**src/rtl/kamacore_pkg.sv**
```systemverilog
// Shared types for the kamacore load/store stage.
// Sizes, FSM states and the default datapath width.
package kamacore_pkg;

    localparam int CPU_WIDTH = 32;

    typedef enum logic [1:0] {
        MEM_B = 2'd0,
        MEM_H = 2'd1,
        MEM_W = 2'd2,
        MEM_D = 2'd3
    } mem_size_e;

    typedef enum logic [1:0] {
        IDLE = 2'd0,
        REQ  = 2'd1,
        WAIT = 2'd2,
        DONE = 2'd3
    } lsu_state_e;

    function automatic logic [1:0] lsu_eff_size(input logic [1:0] sz,
                                                input int xlen);
        if (xlen == 32 && sz == MEM_D)
            return MEM_W;
        return sz;
    endfunction

endpackage

```
**src/rtl/kamacore_lsu_align.sv**
```systemverilog
// Byte-lane steering for stores and lane extract/extend for loads.
// Purely combinational; the store side also reports misalignment.
module kamacore_lsu_align
    import kamacore_pkg::*;
#(
    parameter int XLEN = CPU_WIDTH
) (
    input  logic [$clog2(XLEN/8)-1:0] st_off_i,
    input  logic [1:0]                st_size_i,
    input  logic [XLEN-1:0]           st_data_i,
    output logic [$clog2(XLEN/8)-1:0] st_off_o,
    output logic [XLEN/8-1:0]         st_be_o,
    output logic [XLEN-1:0]           st_wdata_o,
    output logic                      st_misaligned_o,
    input  logic [$clog2(XLEN/8)-1:0] ld_off_i,
    input  logic [1:0]                ld_size_i,
    input  logic                      ld_unsigned_i,
    input  logic [XLEN-1:0]           ld_rdata_i,
    output logic [XLEN-1:0]           ld_data_o
);

    localparam int NB    = XLEN / 8;
    localparam int OFF_W = $clog2(NB);

    logic [1:0]       st_sz;
    logic [1:0]       ld_sz;
    logic [OFF_W-1:0] st_mask;
    logic [XLEN-1:0]  shifted;

    always_comb begin
        st_sz           = lsu_eff_size(st_size_i, XLEN);
        st_mask         = OFF_W'((32'd1 << st_sz) - 32'd1);
        st_off_o        = st_off_i & ~st_mask;
        st_misaligned_o = |(st_off_i & st_mask);
        st_be_o = NB'(((32'd1 << (32'd1 << st_sz)) - 32'd1) << st_off_o);
        unique case (st_sz)
            2'd0:    st_wdata_o = {NB{st_data_i[7:0]}};
            2'd1:    st_wdata_o = {(NB/2){st_data_i[15:0]}};
            2'd2:    st_wdata_o = {(NB/4){st_data_i[31:0]}};
            default: st_wdata_o = st_data_i;
        endcase
    end

    always_comb begin
        ld_sz   = lsu_eff_size(ld_size_i, XLEN);
        shifted = ld_rdata_i >> {ld_off_i, 3'b000};
        unique case (ld_sz)
            2'd0: ld_data_o = ld_unsigned_i ? XLEN'(shifted[7:0])
                                            : XLEN'($signed(shifted[7:0]));
            2'd1: ld_data_o = ld_unsigned_i ? XLEN'(shifted[15:0])
                                            : XLEN'($signed(shifted[15:0]));
            2'd2: ld_data_o = ld_unsigned_i ? XLEN'(shifted[31:0])
                                            : XLEN'($signed(shifted[31:0]));
            default: ld_data_o = shifted;
        endcase
    end

endmodule

```
**src/rtl/kamacore_stage_lsu.sv**
```systemverilog
// Load/store memory stage between EX and WB, one op in flight.
// Optional KAMACORE_LSU_MISALIGN_TRAP_EN adds out_misaligned trapping.
module kamacore_stage_lsu
    import kamacore_pkg::*;
#(
    parameter int XLEN   = CPU_WIDTH,
    parameter int ADDR_W = 32,
    parameter int CNT_W  = 16
) (
    input  logic                clk,
    input  logic                rst,
    input  logic                in_valid,
    output logic                in_ready,
    input  logic [XLEN-1:0]     in_alu_result,
    input  logic [XLEN-1:0]     in_store_data,
    input  logic [31:0]         in_instruction,
    input  logic                in_mem_read,
    input  logic                in_mem_write,
    input  logic [1:0]          in_size,
    input  logic                in_unsigned,
    output logic                out_valid,
    input  logic                out_ready,
    output logic [XLEN-1:0]     out_alu_result,
    output logic [XLEN-1:0]     out_load_data,
    output logic [31:0]         out_instruction,
    output logic                mem_req,
    input  logic                mem_gnt,
    output logic                mem_we,
    output logic [ADDR_W-1:0]   mem_addr,
    output logic [XLEN/8-1:0]   mem_be,
    output logic [XLEN-1:0]     mem_wdata,
    input  logic                mem_rvalid,
    input  logic [XLEN-1:0]     mem_rdata,
    output logic [CNT_W-1:0]    stall_cnt
`ifdef KAMACORE_LSU_MISALIGN_TRAP_EN
    ,
    output logic                out_misaligned
`endif
);

    localparam int NB    = XLEN / 8;
    localparam int OFF_W = $clog2(NB);

    lsu_state_e       state_q;
    logic             is_load_q;
    logic [OFF_W-1:0] ld_off_q;
    logic [1:0]       ld_size_q;
    logic             ld_uns_q;
    logic             misaligned_q;
    logic [CNT_W-1:0] stall_cnt_q;
    logic [CNT_W-1:0] stall_cnt_d;

    logic              accept;
    logic              is_mem;
    logic              is_load;
    logic              is_store;
    logic              trap;
    logic [ADDR_W-1:0] addr_full;
    logic [OFF_W-1:0]  st_off;
    logic [NB-1:0]     st_be;
    logic [XLEN-1:0]   st_wdata;
    logic              st_mis;
    logic [XLEN-1:0]   ld_data;

    if (ADDR_W <= XLEN) begin : g_addr_trunc
        assign addr_full = in_alu_result[ADDR_W-1:0];
    end else begin : g_addr_ext
        assign addr_full = {{(ADDR_W-XLEN){1'b0}}, in_alu_result};
    end

    kamacore_lsu_align #(
        .XLEN(XLEN)
    ) u_align (
        .st_off_i        (in_alu_result[OFF_W-1:0]),
        .st_size_i       (in_size),
        .st_data_i       (in_store_data),
        .st_off_o        (st_off),
        .st_be_o         (st_be),
        .st_wdata_o      (st_wdata),
        .st_misaligned_o (st_mis),
        .ld_off_i        (ld_off_q),
        .ld_size_i       (ld_size_q),
        .ld_unsigned_i   (ld_uns_q),
        .ld_rdata_i      (mem_rdata),
        .ld_data_o       (ld_data)
    );

    // read&write together is deliberately an ALU op, not a memory op
    assign is_mem   = in_mem_read ^ in_mem_write;
    assign is_load  = in_mem_read & ~in_mem_write;
    assign is_store = in_mem_write & ~in_mem_read;

`ifdef KAMACORE_LSU_MISALIGN_TRAP_EN
    assign trap           = is_mem & st_mis;
    assign out_misaligned = misaligned_q;
`else
    assign trap = 1'b0;
`endif

    assign in_ready  = rst & ((state_q == IDLE) |
                              ((state_q == DONE) & out_ready));
    assign accept    = in_valid & in_ready;
    assign mem_req   = rst & (state_q == REQ);
    assign out_valid = rst & (state_q == DONE);
    assign stall_cnt = stall_cnt_q;

    always_comb begin
        stall_cnt_d = stall_cnt_q;
        if (in_valid && !in_ready && !(&stall_cnt_q))
            stall_cnt_d = stall_cnt_q + 1'b1;
    end

    always_ff @(posedge clk) begin
        if (!rst) begin
            state_q         <= IDLE;
            is_load_q       <= 1'b0;
            ld_off_q        <= '0;
            ld_size_q       <= '0;
            ld_uns_q        <= 1'b0;
            misaligned_q    <= 1'b0;
            stall_cnt_q     <= '0;
            out_alu_result  <= '0;
            out_load_data   <= '0;
            out_instruction <= '0;
            mem_we          <= 1'b0;
            mem_addr        <= '0;
            mem_be          <= '0;
            mem_wdata       <= '0;
        end else begin
            stall_cnt_q <= stall_cnt_d;
            unique case (state_q)
                REQ: begin
                    if (mem_gnt)
                        state_q <= is_load_q ? WAIT : DONE;
                end
                WAIT: begin
                    if (mem_rvalid) begin
                        state_q       <= DONE;
                        out_load_data <= ld_data;
                    end
                end
                DONE: begin
                    if (out_ready)
                        state_q <= IDLE;
                end
                default: ;
            endcase
            if (accept) begin
                state_q         <= (is_mem && !trap) ? REQ : DONE;
                out_alu_result  <= in_alu_result;
                out_instruction <= in_instruction;
                out_load_data   <= '0;
                misaligned_q    <= trap;
                is_load_q       <= is_load;
                ld_off_q        <= st_off;
                ld_size_q       <= in_size;
                ld_uns_q        <= in_unsigned;
                mem_we          <= is_store;
                mem_addr        <= addr_full & ~ADDR_W'(NB - 1);
                mem_be          <= st_be;
                mem_wdata       <= is_store ? st_wdata : '0;
            end
        end
    end

endmodule

```
**config.mk**
```make
export PLATFORM = ihp-sg13g2
export DESIGN_NAME = kamacore_stage_lsu
export DESIGN_NICKNAME = d
export VERILOG_FILES = /design/src/rtl/kamacore_pkg.sv /design/src/rtl/kamacore_lsu_align.sv /design/src/rtl/kamacore_stage_lsu.sv
export SDC_FILE = /design/constraint.sdc
export NUM_CORES = 1
export LEC_CHECK = 0
export BUFFER_PORTS_ARGS = -buffer_cell sg13g2_buf_1
export CORE_UTILIZATION = 51
export CTS_CLUSTER_DIAMETER = 120
export DETAILED_ROUTE_END_ITERATION = 8
export GPL_ROUTABILITY_DRIVEN = 0
export PLACE_DENSITY_LB_ADDON = 0.1
export SYNTH_ARGS = -nofsm -noshare
export SYNTH_HDL_FRONTEND = slang
export SYNTH_SLANG_ARGS = --single-unit
```
**constraint.sdc**
```tcl
create_clock -name clk -period 1.6 [get_ports clk]
set_clock_uncertainty 0.1 [all_clocks]
set_input_delay 0.08 -clock clk [delete_from_list [all_inputs] [get_ports clk]]
set_output_delay 0.08 -clock clk [all_outputs]
set_load 0.005 [all_outputs]
```
**ihp-sg13g2_excerpts/config.mk**
```make
# Some lines of ihp-sg13g2/config.mk
# A value set with ?= is a default, which the design's own settings replace.
export DONT_USE_CELLS += \
sg13g2_lgcp_1 \
sg13g2_sighold \
sg13g2_slgcp_1 \
sg13g2_dfrbp_2
export IO_PLACER_V ?= Metal2
export IO_PLACER_H ?= Metal3
export CORE_MARGIN ?= 17.5
export PLACE_DENSITY ?= 0.65
export MIN_ROUTING_LAYER    ?= Metal2
export MAX_ROUTING_LAYER    ?= Metal5
```
**ihp-sg13g2_excerpts/tech.lef**
```lef
# Some lines of ihp-sg13g2/lef/sg13g2_tech.lef
LAYER Metal2
  TYPE ROUTING ;
  DIRECTION VERTICAL ;
  PITCH 0.48 ;
  WIDTH 0.20 ;
END Metal2
LAYER Metal3
  TYPE ROUTING ;
  DIRECTION HORIZONTAL ;
  PITCH 0.42 ;
  WIDTH 0.20 ;
END Metal3
LAYER Metal4
  TYPE ROUTING ;
  DIRECTION VERTICAL ;
  PITCH 0.48 ;
  WIDTH 0.20 ;
END Metal4
LAYER Metal5
  TYPE ROUTING ;
  DIRECTION HORIZONTAL ;
  PITCH 0.42 ;
  WIDTH 0.20 ;
END Metal5
# Some lines of ihp-sg13g2/lef/sg13g2_stdcell.lef
SITE CoreSite
  CLASS CORE ;
  SIZE 0.48 BY 3.78 ;
END CoreSite
```
**ihp-sg13g2_excerpts/setRC.tcl**
```tcl
# Some lines of ihp-sg13g2/setRC.tcl
# kohm/um and pF/um, for estimates until the routed wires are extracted.
set_layer_rc -layer Metal2 -resistance 2.53519E-03 -capacitance 1.69121E-04
set_layer_rc -layer Metal3 -resistance 1.54329E-03 -capacitance 1.82832E-04
set_layer_rc -layer Metal4 -resistance 6.31424E-04 -capacitance 1.66454E-04
set_layer_rc -layer Metal5 -resistance 6.84051E-04 -capacitance 8.57431E-05
set_wire_rc -signal -resistance 2.07259E-03 -capacitance 1.73072E-04
set_wire_rc -clock -resistance 2.48603E-03 -capacitance 1.44812E-04
```
**ihp-sg13g2_excerpts/cells.lib**
```liberty
/* Parts of the Liberty data used for synthesis and timing (excerpt, values as in the source). It
   holds, for a selection of cell families, the type with the most instances after synthesis (run
   1). Some cells of the worst setup path after synthesis (run 1) are included. Delay tables are
   given for some arcs of that path, cut to the rows and columns near its slews and loads. Of an
   arc's conditions, only those that set its delay on the path are kept. The other tables are
   samples, cut to their first index points. Everything else is left out. */
/* ihp-sg13g2/lib/sg13g2_stdcell_typ_1p20V_25C.lib */
library (sg13g2_stdcell_typ_1p20V_25C) {
  delay_model : table_lookup;
  capacitive_load_unit (1,pf);
  leakage_power_unit : "1pW";
  time_unit : "1ns";
  voltage_unit : "1V";
  nom_temperature : 25;
  nom_voltage : 1.2;
  operating_conditions (sg13g2_stdcell_typ_1p20V_25C) {
    process : 1;
    temperature : 25;
    voltage : 1.2;
  }
  power_lut_template (POWER_7x7ds1) {
    variable_1 : input_transition_time;
    variable_2 : total_output_net_capacitance;
  }
  lu_table_template (TIMING_DELAY_7x7ds1) {
    variable_1 : input_net_transition;
    variable_2 : total_output_net_capacitance;
  }
  power_lut_template (passive_POWER_7x1ds1) {
    variable_1 : input_transition_time;
  }
  cell (sg13g2_and4_1) {
    area : 14.5152;
    pin (X) {
      direction : "output";
      function : "(A*B*C*D)";
      timing () {
        related_pin : "C";
        timing_sense : positive_unate;
        timing_type : combinational;
        cell_rise (TIMING_DELAY_7x7ds1) {
          index_1 ("0.0186, 0.0966");
          index_2 ("0.001, 0.0234, 0.039");
          values ( \
            "0.135677, 0.218892, 0.264012", \
            "0.163985, 0.247489, 0.292928" \
          );
        }
      }
    }
    pin (A) {
      direction : "input";
      capacitance : 0.00236977;
      rise_capacitance : 0.0023564;
      fall_capacitance : 0.00238314;
    }
    pin (B) {
      direction : "input";
      capacitance : 0.00249579;
      rise_capacitance : 0.00253026;
      fall_capacitance : 0.00246131;
    }
    pin (C) {
      direction : "input";
      capacitance : 0.00249119;
      rise_capacitance : 0.00253497;
      fall_capacitance : 0.00244741;
    }
    pin (D) {
      direction : "input";
      capacitance : 0.00249915;
      rise_capacitance : 0.00255237;
      fall_capacitance : 0.00244592;
    }
  }
  cell (sg13g2_buf_2) {
    area : 9.072;
    pin (X) {
      direction : "output";
      function : "A";
      timing () {
        related_pin : "A";
        timing_sense : positive_unate;
        timing_type : combinational;
        cell_rise (TIMING_DELAY_7x7ds1) {
          index_1 ("0.0186, 0.0966, 0.174");
          index_2 ("0.001, 0.0468, 0.078");
          values ( \
            "0.0560683, 0.126202, 0.169967", \
            "0.0935084, 0.164723, 0.20844", \
            "0.117733, 0.190429, 0.234213" \
          );
        }
      }
    }
    pin (A) {
      direction : "input";
      capacitance : 0.00261926;
      rise_capacitance : 0.002663;
      fall_capacitance : 0.00257552;
    }
  }
  cell (sg13g2_dfrbpq_1) {
    area : 48.9888;
    cell_leakage_power : 510.516;
    pin (Q) {
      direction : "output";
      function : "IQ";
      timing () {
        related_pin : "CLK";
        timing_sense : non_unate;
        timing_type : rising_edge;
        cell_rise (TIMING_DELAY_7x7ds1) {
          index_1 ("0.0186, 0.0966");
          index_2 ("0.001, 0.0234");
          values ( \
            "0.156312, 0.221556", \
            "0.193883, 0.259702" \
          );
        }
      }
    }
    pin (CLK) {
      direction : "input";
      capacitance : 0.00276968;
      rise_capacitance : 0.00296935;
      fall_capacitance : 0.00253673;
      internal_power () {
        rise_power (passive_POWER_7x1ds1) {
          index_1 ("0.0186, 0.0966, 0.174");
          values ( \
            "0.0110468, 0.0106605, 0.0106869" \
          );
        }
      }
    }
    pin (D) {
      direction : "input";
      capacitance : 0.00141962;
      rise_capacitance : 0.00140953;
      fall_capacitance : 0.00142972;
    }
    pin (RESET_B) {
      direction : "input";
      capacitance : 0.00508666;
      rise_capacitance : 0.00509659;
      fall_capacitance : 0.00507838;
    }
    ff (IQ,IQN) {
      clear : "RESET_B'";
      clocked_on : "CLK";
      next_state : "D";
    }
  }
  cell (sg13g2_mux2_1) {
    area : 18.144;
    pin (X) {
      direction : "output";
      function : "(!S*A0)+(S*A1)";
      timing () {
        related_pin : "S";
        timing_sense : negative_unate;
        timing_type : combinational;
        when : "(A0 * !A1)";
        cell_rise (TIMING_DELAY_7x7ds1) {
          index_1 ("0.0966, 0.174");
          index_2 ("0.001, 0.0234, 0.039");
          values ( \
            "0.148863, 0.218209, 0.261906", \
            "0.169573, 0.238893, 0.282511" \
          );
        }
      }
    }
    pin (A0) {
      direction : "input";
      capacitance : 0.00278055;
      rise_capacitance : 0.00282301;
      fall_capacitance : 0.00273808;
    }
    pin (A1) {
      direction : "input";
      capacitance : 0.00288461;
      rise_capacitance : 0.0029269;
      fall_capacitance : 0.00284232;
    }
    pin (S) {
      direction : "input";
      capacitance : 0.00505031;
      rise_capacitance : 0.00509659;
      fall_capacitance : 0.00500403;
    }
  }
  cell (sg13g2_nand2_1) {
    area : 7.2576;
    cell_leakage_power : 81.2456;
    pin (Y) {
      direction : "output";
      function : "!(A*B)";
    }
    pin (A) {
      direction : "input";
      capacitance : 0.00288593;
      rise_capacitance : 0.00292764;
      fall_capacitance : 0.00284422;
    }
    pin (B) {
      direction : "input";
      capacitance : 0.00297812;
      rise_capacitance : 0.00309603;
      fall_capacitance : 0.0028602;
    }
  }
  cell (sg13g2_nand4_1) {
    area : 10.8864;
    pin (Y) {
      direction : "output";
      function : "!(A*B*C*D)";
      timing () {
        related_pin : "D";
        timing_sense : negative_unate;
        timing_type : combinational;
        cell_fall (TIMING_DELAY_7x7ds1) {
          index_1 ("0.0186, 0.0966");
          index_2 ("0.001, 0.0234");
          values ( \
            "0.0829563, 0.26089", \
            "0.108794, 0.289985" \
          );
        }
      }
    }
    pin (A) {
      direction : "input";
      capacitance : 0.00287103;
      rise_capacitance : 0.00290247;
      fall_capacitance : 0.00283958;
    }
    pin (B) {
      direction : "input";
      capacitance : 0.00301034;
      rise_capacitance : 0.00310698;
      fall_capacitance : 0.00291369;
    }
    pin (C) {
      direction : "input";
      capacitance : 0.00302907;
      rise_capacitance : 0.00313842;
      fall_capacitance : 0.00291972;
    }
    pin (D) {
      direction : "input";
      capacitance : 0.00299934;
      rise_capacitance : 0.00312127;
      fall_capacitance : 0.00287742;
    }
  }
  cell (sg13g2_o21ai_1) {
    area : 9.072;
    cell_leakage_power : 126.64;
    pin (Y) {
      direction : "output";
      function : "!((A1+A2)*B1)";
      internal_power () {
        related_pin : "B1";
        rise_power (POWER_7x7ds1) {
          index_1 ("0.0186, 0.0966, 0.174");
          index_2 ("0.001, 0.0234");
          values ( \
            "0.00172614, 0.00224959", \
            "0.00156982, 0.00200902", \
            "0.00172095, 0.00186158" \
          );
        }
      }
    }
    pin (A1) {
      direction : "input";
      capacitance : 0.00337155;
      rise_capacitance : 0.00346418;
      fall_capacitance : 0.00327892;
    }
    pin (A2) {
      direction : "input";
      capacitance : 0.0033406;
      rise_capacitance : 0.00352754;
      fall_capacitance : 0.00315366;
    }
    pin (B1) {
      direction : "input";
      capacitance : 0.00320963;
      rise_capacitance : 0.00329962;
      fall_capacitance : 0.00311964;
    }
  }
}
```
==> Use of the excerpt's cells after synthesis (run 1) <==
{ "synth_cell_usage": {"columns": ["lib_cell", "count", "area_um2"], "rows": [
  ["dfrbpq_1", 157, 7691.2],
  ["nand2_1", 151, 1095.9],
  ["o21ai_1", 135, 1224.7],
  ["buf_2", 16, 145.2],
  ["mux2_1", 13, 235.9],
  ["nand4_1", 6, 65.3],
  ["and4_1", 2, 29.0],
  ["other types (25)", 414, 3527.2],
  ["total", 894, 14014.4]
]} }

==> Worst setup path after synthesis (run 1), arc by arc <==
No wires, ideal clock.
{ "synth_path_start": {"path_kind": "register to register", "launch_clock_arrival_ns": 0.0000} }
{ "synth_path_arcs": {"columns": ["lib_cell", "arc", "edge_in_out", "input_slew_ns", "fanout", "load_cap_pF", "arc_delay_ns", "out_arrival_ns"], "rows": [
  ["dfrbpq_1", "CLK to Q", "rise to rise", 0.0000, 2, 0.0112, 0.1769, 0.1769],
  ["buf_8", "A to X", "rise to rise", 0.0562, 10, 0.0295, 0.0853, 0.2622],
  ["nor2_1", "A to Y", "rise to fall", 0.0298, 1, 0.0030, 0.0337, 0.2959],
  ["a221oi_1", "A2 to Y", "fall to rise", 0.0225, 1, 0.0027, 0.1350, 0.4308],
  ["buf_2", "A to X", "rise to rise", 0.1032, 8, 0.0236, 0.1308, 0.5616],
  ["and4_1", "C to X", "rise to rise", 0.0613, 1, 0.0027, 0.1574, 0.7190],
  ["buf_2", "A to X", "rise to rise", 0.0386, 4, 0.0142, 0.0859, 0.8049],
  ["nand4_1", "D to Y", "rise to fall", 0.0413, 1, 0.0050, 0.1224, 0.9274],
  ["mux2_1", "S to X", "fall to rise", 0.0977, 1, 0.0014, 0.1504, 1.0778]
]} }
{ "synth_capture": {"t_arrival_ns": 1.0778, "required_ns": 1.3823, "slack_ns": 0.3045} }

==> results of run 1 <==
[cells by family after synthesis]
logic type,after synthesis,share of synthesized area [%]
multiplexers,14,1.95
AND/OR/NAND/NOR,298,17.7
buffers and inverters,164,8.34
AO/OA/AOI/OAI,255,16.6
XOR/XNOR,4,0.414
other,2,0.104
flip-flops,157,54.9
[worst reg2reg max path, stage by stage (launching register included)]
cell and delay (ns):
dfrbpq_1 0.24, nand3_1 0.14, a21oi_2 0.14, nand2_2 0.12, buf_1 0.15, nand3_1 0.08, o21ai_1 0.05, dlygate4sd3_1 0.38
[per-layer routing]
layer / share of wire, % / wire length, um / global-route usage, % / up-vias
Metal1: - / - / - / 4252
Metal2: 54 / 21400 / 33.7 / 3869
Metal3: 42 / 16600 / 19.2 / 245
Metal4: 4.3 / 1720 / 0.387 / 0
Metal5: 0 / 0 / 0 / -
[repair_timing]
item	in CTS	in global routing
hold endpoints to repair	136	0
gates resized for setup	0	4
endpoints found under the setup margin	0	8
hold buffers	145	0
setup buffers	0	4
[cells in the mapped netlist, types with 4 or more instances]
| cell | count | area, sq um |
|---|---|---|
| dfrbpq_1 | 157 | 7690 |
| nand2_1 | 151 | 1100 |
| o21ai_1 | 135 | 1220 |
| a21oi_1 | 116 | 1050 |
| buf_1 | 80 | 581 |
| inv_1 | 64 | 348 |
| nand3_1 | 60 | 544 |
| nor2b_1 | 30 | 272 |
| and2_1 | 16 | 145 |
| buf_2 | 16 | 145 |
| mux2_1 | 13 | 236 |
| nor2_1 | 11 | 79.8 |
| nand4_1 | 6 | 65.3 |
| or2_1 | 5 | 45.4 |
| buf_8 | 4 | 94.3 |
| nand2b_1 | 4 | 36.3 |
| or3_1 | 4 | 50.8 |
[sequential cells by signal (all words and copies together) (netlist names)]
name / cells
out_load_data: 32
ld_off_q: 2
mem_be: 4
out_instruction: 32
mem_wdata: 32
ld_size_q: 2
mem_we: 1
is_load_q: 1
state_q: 2
stall_cnt: 16
ld_uns_q: 1
out_alu_result: 32
[worst max path at each step]
stage / start / end / slack (ns) / cells past startpoint
floorplan: state_q[1] / stall_cnt[12] / 0.30 / 8
global placement: rst / stall_cnt[12] / 0.18 / 7
finish: state_q[1] / out_instruction[24] / 0.1 / 7
CTS: ld_off_q[0] / out_load_data[8] / 0.04 / 7
global route: state_q[1] / mem_wdata[18] / -0.001 / 7
detailed placement: rst / stall_cnt[12] / 0.14 / 7
[power by group]
group	switching, mW	internal [mW]
combinational	0.595	0.536
clock	1.32	2.97
sequential	0.105	5.64
[through the flow]
stage                     std cells  hold WS [ns]  utilization, %  power [mW]  worst slack, ns
after floorplan                1051        0.0819               -        6.25            0.304
after global routing           1565       0.00634            79.3        11.5         -0.00104
final                          1565       0.00888            79.3        11.2           0.0960
after detailed placement       1364         0.146            64.6        6.64            0.140
after CTS                      1561       0.00219            79.1        11.1           0.0369
after global placement         1364         0.145            64.6        6.62            0.181
[layout make-up]
type | instances | area [sq um] | area share (%)
Clock buffer | 49 | 1500 | 7.07
Clock inverter | 3 | 16.3 | 0.0768
Inverter | 64 | 348 | 1.64
Multi-Input combinational cell | 571 | 5140 | 24.2
Sequential cell | 157 | 7690 | 36.2
Tie cell | 159 | 1150 | 5.43
Timing Repair Buffer | 562 | 5410 | 25.5
==> results.py, run 1 <==
metrics = {
    "outcome": {
        "status": "finished, violations left",
        "violations": "max-fanout violations",
    },
    "finish": {
        "antenna_cells_inserted": 0,
        "share_of_post_route_cells_with_drive_strength_above_1_pct": 4.09,
        "num-fill-cells": 1068,
        "postLayoutCellArea_sq_um": 21300,
        "finish.net_count": 1703,
        "layout.cells.most_common_list": "409 x buf_1, 157 x dfrbpq_1, 157 x tiehi, 151 x nand2_1, 145 x dlygate4sd3_1",
        "area_growth_syn_to_layout_pct": 51.8,
        "layout.cells.most_common": "buf_1",
    },
    "sta": {
        "report.final.hold_viol_count": 0,
        "totalNegativeSetupSlack_ns": 0,
        "fin_crit_ns": 1.50,
        "fmax_mhz": 665,
        "finalCritPeriodShare_pct": 94.0,
        "worst_slew_pin_slew_ns": 0.381,
        "max-slew-margin-rel_pct": 84.8,
        "slew_violations": 0,
        "rsz0062_at_grt": "yes",
        "drv_fanout": 1,
        "final_setup_violations": 0,
    },
    "critical_path": {
        "worstSetupStartpointType": "flip-flop",
        "worstPathBufferInverterCount": 2,
        "worstPathArrival_ns": 1.65,
        "critical_path.reg2reg.endpoint": "out_instruction[24]",
        "critical_path_cell_with_the_highest_stage_delay": "dlygate4sd3_1",
        "r2r_start": "state_q[1]",
        "critPathRequiredTime_ns": 1.75,
        "worstPathCellList": "nand3_1 -> a21oi_2 -> nand2_2 -> buf_1 -> nand3_1 -> o21ai_1 -> dlygate4sd3_1",
        "critPathMaxFanout": 8,
        "cpPeakStageDelay_ns": 0.38,
        "timing.reg2reg.setup_slack_ns": 0.1,
        "timing.critical_path.max_delay_family": "buffers and inverters",
        "worst-setup-path-type": "flip-flop to flip-flop",
        "worst_r2r_path_depth": 7,
        "cp-end-kind": "flip-flop",
        "timing.critical_path.mode_cell": "nand3_1",
    },
    "global_route": {
        "grt_remaining_overflow": 0,
        "grt_pass1_wl_um": 59900,
        "antenna_found_initial": 0,
        "grt_start_max_net_pins": 17,
        "global_route.usage.total_pct": 12.9,
        "vias_in_the_first_global_route": 8382,
    },
    "flow_run": {
        "cap_violations": 0,
    },
    "place": {
        "placed_area_sq_um": 17300,
        "dp.final_hpwl_um": 28500,
        "port_buffers": 320,
    },
    "logic_synthesis": {
        "yosysWarnings": 1,
        "syn-instance-count": 894,
        "synth_area_per_cell_sq_um": 15.7,
        "synth_ff_type": "dfrbpq_1",
        "yosys_register_bits": 157,
        "synthDistinctLibCells": 32,
        "synth.yosys.seq_area_share_pct": 54.9,
        "mappedNetlistArea_sq_um": 14000,
    },
    "floorplan": {
        "fp_rows": 43,
        "tapCellCount": 0,
        "die_width_um": 201,
        "floorplan.initialDensity_pct": 52.2,
        "io-pin-count": 323,
        "dieHeight_um": 201,
        "design.core.area_sq_um": 26800,
        "design.die.area_sq_um": 40300,
    },
    "detailed_routing": {
        "detail_route.iter0.violations": 530,
        "route.final.wire_length_um": 39700,
        "route.detailed.drc": 0,
        "number_of_vias_per_cell_after_detailed_routing": 5.35,
        "drt-wirelength-per-cell_um": 25.4,
        "routed-via-count": 8366,
        "drtPass1Iterations": 4,
        "postRouteAntennaNets": 0,
    },
    "clock_network": {
        "ctsHtreeMaxLevel": 5,
        "cts_root_buf": "buf_8",
        "number_of_sinks_on_the_clock_net": 157,
        "clk_transition_reported_paths_ns": 0.03,
        "cts.path.max_buffers": 3,
        "numCtsBuffers": 49,
        "clkLatencyLatePin_ns": 0.37,
        "tritoncts": "done",
    },
    "min_path": {
        "hold_depth": 4,
        "timing.hold.worst.class": "input pin to flip-flop",
        "hold_end": "ld_off_q[0]",
        "min_from": "in_size[0]",
    },
    "power_and_ir_drop": {
        "worst_ir_drop_vdd_v": 0.0110,
        "leakage_nw": 521,
        "power_density_nw_per_um2": 525,
    },
}
(Power assumes the default switching activity.)
==> run 2, diff against run 1 <==
PLACE_DENSITY_LB_ADDON = 0.12   (was 0.1)
==> run 2 against run 1 <==
The flow still finishes with violations (max-fanout violations); hold slack better by 0.0015 ns; register-to-register slack about the same; critical path depth grew 2; count of clock-buffer cells in the layout unchanged; cell count decreased by 0.13%; sequential power is essentially flat; first-iteration DRC count increased by 21%; clock power is essentially flat; flip-flop and latch count is the same; via count grew 0.62%; utilization about the same; global-route usage is 0.44 points higher; highest routed layer unchanged.
==> results.py, run 2 (same netlist as run 1, synthesis figures left out) <==
metrics = {
    "clock_network": {
        "numCtsBuffers": 49,
        "cts_root_buf": "buf_8",
        "tritoncts": "done",
        "ctsHtreeMaxLevel": 5,
        "clk_transition_reported_paths_ns": 0.02,
        "cts.path.max_buffers": 3,
        "number_of_sinks_on_the_clock_net": 157,
        "clkLatencyLatePin_ns": 0.37,
    },
    "sta": {
        "fin_crit_ns": 1.51,
        "slew_violations": 0,
        "timing.hold.ws_ns": 0.0104,
        "drv_fanout": 1,
        "totalNegativeSetupSlack_ns": 0,
        "timing.final.ws_setup_ns": 0.0907,
        "fmax_mhz": 663,
        "max-slew-margin-rel_pct": 86.3,
        "report.final.hold_viol_count": 0,
        "finalCritPeriodShare_pct": 94.3,
        "worst_slew_pin_slew_ns": 0.344,
        "final_setup_violations": 0,
    },
    "critical_path": {
        "worstPathCellList": "dlygate4sd3_1 -> buf_1 -> inv_1 -> buf_1 -> nand2_1 -> a21oi_1 -> a21oi_1 -> dlygate4sd3_1 -> o21ai_1",
        "critPathMaxFanout": 6,
        "worstPathBufferInverterCount": 5,
        "critPathRequiredTime_ns": 1.73,
        "critical_path_cell_with_the_highest_stage_delay": "dlygate4sd3_1",
        "cpPeakStageDelay_ns": 0.41,
        "worstSetupStartpointType": "input pin",
        "worstPathArrival_ns": 1.64,
        "worst-setup-path-type": "input pin to flip-flop",
        "timing.critical_path.max_delay_family": "buffers and inverters",
        "cp-end-kind": "flip-flop",
    },
    "power_and_ir_drop": {
        "totalPowerFinal_mw": 11.2,
        "worst_ir_drop_vdd_v": 0.00949,
        "cellInternalPower_mw": 9.15,
        "share_clk_of_total_power_pct": 38.4,
        "power.sequential.fraction_pct": 51.4,
        "power_density_nw_per_um2": 526,
        "power_switching_share_pct": 18.2,
        "leakage_nw": 522,
        "sw_pwr_mw": 2.03,
        "comb_power_share_pct": 10.2,
    },
    "floorplan": {
        "fp_rows": 43,
        "die_width_um": 201,
        "design.die.area_sq_um": 40300,
        "design.core.area_sq_um": 26800,
        "tapCellCount": 0,
        "io-pin-count": 323,
        "floorplan.initialDensity_pct": 52.2,
        "dieHeight_um": 201,
    },
    "detailed_routing": {
        "routed-via-count": 8418,
        "drtPass1Iterations": 5,
        "route.detailed.drc": 0,
        "number_of_vias_per_cell_after_detailed_routing": 5.39,
        "detail_route.iter0.violations": 639,
        "postRouteAntennaNets": 0,
        "route.final.wire_length_um": 40700,
        "drt-wirelength-per-cell_um": 26.1,
    },
    "global_route": {
        "vias_in_the_first_global_route": 8503,
        "grt_util_metal2_pct": 34.6,
        "grt_remaining_overflow": 0,
        "grt_use_metal4_pct": 1.05,
        "antenna_found_initial": 0,
        "grt_busiest_layer": "Metal2",
        "grt_pass1_wl_um": 61000,
        "grt_use_metal3_pct": 19.6,
        "grt_start_max_net_pins": 17,
        "global_route.usage.total_pct": 13.4,
    },
    "place": {
        "placed_area_sq_um": 17400,
        "port_buffers": 320,
        "number_of_placed_instances_taps_included": 1365,
        "dp.final_hpwl_um": 28300,
        "post-place-ws_ns": 0.123,
    },
    "finish": {
        "postLayoutCellArea_sq_um": 21300,
        "share_of_post_route_cells_with_drive_strength_above_1_pct": 4.09,
        "layout.cells.most_common": "buf_1",
        "finish.net_count": 1701,
        "fin_cells": 1563,
        "antenna_cells_inserted": 0,
        "num-fill-cells": 1059,
        "utilization_pct": 79.3,
        "layout.cells.most_common_list": "410 x buf_1, 157 x tiehi, 155 x dfrbpq_1, 151 x nand2_1, 144 x dlygate4sd3_1",
        "area_growth_syn_to_layout_pct": 51.8,
    },
    "min_path": {
        "timing.hold.worst.class": "input pin to flip-flop",
    },
    "flow_run": {
        "cap_violations": 0,
    },
    "outcome": {
        "status": "finished, violations left",
        "violations": "max-fanout violations",
    },
}
[run 2: area by class of cell]
class	count	area, sq um	share of cell area [%]
flip-flops and latches	157	7690	36.2
repair buffers	560	5420	25.5
multi-input cells	571	5140	24.2
clock buffers	49	1500	7.07
tie cells	159	1150	5.42
inverters	64	348	1.64
clock inverters	3	16.3	0.0768
[run 2: worst min-delay path: stages]
cell and delay [ns]:
buf_1 0.06, nor2b_1 0.07, a21oi_1 0.05, o21ai_1 0.08, nand2_1 0.05, a21oi_1 0.05
[run 2: repair_timing]
action                     in CTS  in global routing
setup buffers                   0                  2
hold endpoints to repair      137                  0
hold buffers                  144                  0
setup endpoints to repair       0                  3
gates resized for setup         0                  3
[run 2: path summary, 6_finish.rpt]
check,from,to,slack [ns],cells past startpoint
worst max-delay path,in_size[0],mem_wdata[29],0.09,9
worst min-delay path,mem_rdata[5],out_load_data[5],0.01,6
worst max register to register,state_q[1],ld_off_q[1],0.10,8
worst min register to register,mem_wdata[2],mem_wdata[2],0.18,2
[run 2: layer usage]
layer | vias up | routed length (um)
Metal5 | - | 0
Metal4 | 0 | 2430
Metal3 | 324 | 16800
Metal2 | 3851 | 21500
Metal1 | 4243 | -
[run 2: power by group through the flow]
stage	clock, mW	sequential (mW)	combinational (mW)
5_1_grt	4.51	5.77	1.26
6_report	4.29	5.75	1.14
3_3_place_gp	0	5.78	0.848
4_1_cts	4.31	5.74	1.10
2_1_floorplan	0	5.76	0.488
3_5_place_dp	0	5.79	0.860
==> run 3, diff against run 2 <==
ABC_AREA = 1   (was default)
CORE_UTILIZATION = 50   (was 51)
==> run 3 against run 2 <==
Synthesized cell count decreased by 1.1%; die area increased by 0.47%; routed wire length increased by 2.8%; flip-flop and latch count unchanged; critical path depth increased by 3; via count increased by 0.62%; register-to-register slack got worse by 0.18 ns; the flow finishes with violations (max-fanout violations, negative setup slack); largest power group unchanged; hold slack improved by 0.026 ns.
==> results.py, run 3 <==
metrics = {
    "sta": {
        "finalCritPeriodShare_pct": 105,
        "timing.final.ws_setup_ns": -0.0762,
        "final_setup_violations": 13,
        "max-slew-margin-rel_pct": 83.9,
        "drv_fanout": 1,
        "fmax_mhz": 597,
        "fin_crit_ns": 1.68,
        "worst_slew_pin_slew_ns": 0.405,
        "rsz0062_at_grt": "yes",
        "slew_violations": 0,
        "report.final.hold_viol_count": 0,
    },
    "floorplan": {
        "fp_rows": 43,
        "floorplan.initialDensity_pct": 51.3,
        "io-pin-count": 323,
        "design.core.area_sq_um": 26900,
        "dieHeight_um": 201,
        "die_width_um": 201,
        "design.die.area_sq_um": 40500,
        "tapCellCount": 0,
    },
    "power_and_ir_drop": {
        "leakage_nw": 525,
        "cellInternalPower_mw": 9.97,
        "worst_ir_drop_vdd_v": 0.0115,
        "sw_pwr_mw": 2.74,
        "totalPowerFinal_mw": 12.7,
        "comb_power_share_pct": 16.1,
        "power_density_nw_per_um2": 591,
        "share_clk_of_total_power_pct": 34.2,
        "power_switching_share_pct": 21.5,
        "power.sequential.fraction_pct": 49.7,
    },
    "logic_synthesis": {
        "yosys.area.top_type": "dfrbpq_1",
        "syn-instance-count": 884,
        "fraction_of_synthesized_cell_area_taken_by_the_top_area_cell_type_pct": 55.7,
        "yosys_register_bits": 157,
        "synth_area_leaders": "dfrbpq_1 56%, o21ai_1 8.5%, nand2_1 6.7%, a21oi_1 6.1%, buf_1 4.5%",
        "synth_area_per_cell_sq_um": 15.6,
        "synth_ff_type": "dfrbpq_1",
        "synth.yosys.seq_area_share_pct": 55.7,
        "mappedNetlistArea_sq_um": 13800,
        "synthDistinctLibCells": 30,
        "yosysMostFrequentCell": "dfrbpq_1",
        "yosysWarnings": 1,
        "synth.top_cells.by_count": "157 x dfrbpq_1, 130 x o21ai_1, 127 x nand2_1",
    },
    "global_route": {
        "grt_remaining_overflow": 0,
        "global_route.usage.total_pct": 13.6,
        "vias_in_the_first_global_route": 8503,
        "antenna_found_initial": 0,
        "grt_pass1_wl_um": 61700,
        "grt_start_max_net_pins": 17,
    },
    "critical_path": {
        "critPathRequiredTime_ns": 1.75,
        "worstPathCellList": "nand2_2 -> nor3_2 -> nand4_1 -> nor3_2 -> nand4_1 -> nor3_2 -> nand3_1 -> buf_2 -> buf_4 -> nand3_1 -> nand2_1 -> nor2_2",
        "cpPeakStageDelay_ns": 0.19,
        "worst_r2r_path_depth": 12,
        "worstSetupStartpointType": "flip-flop",
        "critPathLaunch": "stall_cnt[1]",
        "worstPathBufferInverterCount": 2,
        "worst-path-stages": 12,
        "r2r_start": "stall_cnt[1]",
        "worst-setup-path-type": "flip-flop to flip-flop",
        "worstPathArrival_ns": 1.83,
        "critical_path_cell_with_the_highest_stage_delay": "dfrbpq_2",
        "critPathMaxFanout": 4,
        "timing.critical_path.max_delay_family": "simple AND/OR/NAND/NOR gates",
        "cp-end-kind": "flip-flop",
        "timing.critical_path.mode_cell": "nor3_2",
    },
    "clock_network": {
        "cts_root_buf": "buf_8",
        "clkLatencyLatePin_ns": 0.37,
        "ctsHtreeMaxLevel": 5,
        "tritoncts": "done",
        "cts.path.max_buffers": 3,
        "numCtsBuffers": 49,
        "clk_transition_reported_paths_ns": 0.03,
        "number_of_sinks_on_the_clock_net": 157,
    },
    "detailed_routing": {
        "detail_route.iter0.violations": 595,
        "drtPass1Iterations": 5,
        "dr_wl_metal3_um": 17700,
        "metal2_wl_um": 21500,
        "route.detailed.drc": 0,
        "route.final.wire_length_um": 41800,
        "dr_wl_metal4_um": 2600,
        "drt-wirelength-per-cell_um": 26.5,
        "postRouteAntennaNets": 0,
        "number_of_vias_per_cell_after_detailed_routing": 5.36,
        "routed-via-count": 8470,
    },
    "place": {
        "port_buffers": 320,
        "dp.final_hpwl_um": 28500,
        "number_of_placed_instances_taps_included": 1371,
    },
    "finish": {
        "fin_cells": 1581,
        "num-fill-cells": 1038,
        "share_of_post_route_cells_with_drive_strength_above_1_pct": 6.70,
        "layout.cells.most_common_list": "404 x buf_1, 157 x tiehi, 152 x dfrbpq_1, 146 x dlygate4sd3_1, 130 x o21ai_1",
        "area_growth_syn_to_layout_pct": 55.7,
        "antenna_cells_inserted": 0,
        "layout.cells.most_common": "buf_1",
        "finish.net_count": 1717,
    },
    "min_path": {
        "min_from": "out_ready",
        "timing.hold.worst.class": "input pin to flip-flop",
        "hold_depth": 6,
    },
    "flow_run": {
        "cap_violations": 0,
    },
    "outcome": {
        "violations": "max-fanout violations, negative setup slack",
        "status": "finished, violations left",
    },
}
==> run 3: changes by cell type after synthesis, moves of 14 or more <==
cell / previous run / this run
nor2b_1: 30 / 10
buf_2: 16 / 2
a22oi_1: 0 / 18
a21oi_1: 116 / 93
and2_1: 16 / 0
nand3_1: 60 / 28
inv_1: 64 / 91
nor2_1: 11 / 58
nand2_1: 151 / 127
==> run 3: cell type report <==
type	count	area, sq um	share of cell area [%]
multi-input combinational	542	4920	22.9
tie	159	1150	5.36
clock inverter	3	16.3	0.0759
clock buffer	51	1520	7.06
timing repair buffer	576	5680	26.4
sequential	157	7700	35.8
inverter	93	524	2.44
==> run 3: worst register-to-register path, stage by stage (launching register included) <==
cell	delay (ns)
dfrbpq_2	0.19
nand2_2	0.06
nor3_2	0.10
nand4_1	0.15
nor3_2	0.12
nand4_1	0.16
nor3_2	0.12
nand3_1	0.16
buf_2	0.14
buf_4	0.09
nand3_1	0.04
nand2_1	0.07
nor2_2	0.06
==> run 3: final timing paths <==
check / endpoint / slack, ns
hold reg to reg: out_alu_result[0] / 0.18
hold / removal: state_q[1] / 0.04
setup reg to reg: stall_cnt[2] / -0.08
setup / recovery: stall_cnt[2] / -0.08
==> run 3: cell families after synthesis <==
| family | count (synthesis) | synth area share [%] |
|---|---|---|
| AND/OR/NAND/NOR | 265 | 15.3 |
| AO/OA/AOI/OAI | 251 | 17.0 |
| buffers and inverters | 183 | 8.81 |
| flip-flops | 157 | 55.7 |
| multiplexers | 14 | 1.84 |
| XOR/XNOR | 12 | 1.26 |
| other | 2 | 0.105 |
==> run 3: per-layer routing <==
layer   up-vias  part of all wire [%]  GRT usage, %
Metal1     4233                     -             -
Metal2     3867                    51          35.2
Metal3      362                    42          20.1
Metal4        8                   6.2         0.750
Metal5        -                 0.072             0
==> run 3: per-stage QoR <==
step | area [sq um] | setup slack (ns) | TNS, ns | hold WS, ns | utilization (%)
final | 21500 | -0.0762 | -0.699 | 0.0361 | 79.9
after global placement | 17400 | 0.0509 | 0 | 0.151 | 64.7
after floorplan | 15000 | -0.122 | -1.67 | 0.0794 | -
after detailed placement | 17400 | -0.0659 | -0.484 | 0.152 | 64.7
after global routing | 21500 | -0.179 | -2.06 | 0.0449 | 79.9
after CTS | 21400 | -0.0787 | -0.767 | 0.0186 | 79.6
==> run 3: timing repair <==
action,4_1_cts,5_1_grt
setup buffers,8,2
hold buffers,146,0
pin swaps,7,3
gates resized for setup,3,24
gates cloned,0,0
endpoints found under the setup margin,14,102
hold endpoints to repair,146,0
==> run 3: power by group through the flow <==
stage | clock network (mW) | logic [mW] | registers [mW]
after floorplan | 0 | 0.917 | 6.31
after global placement | 0 | 1.66 | 6.33
after detailed placement | 0 | 1.69 | 6.34
after CTS | 4.35 | 1.96 | 6.30
after global routing | 4.55 | 2.26 | 6.35
final | 4.35 | 2.05 | 6.31
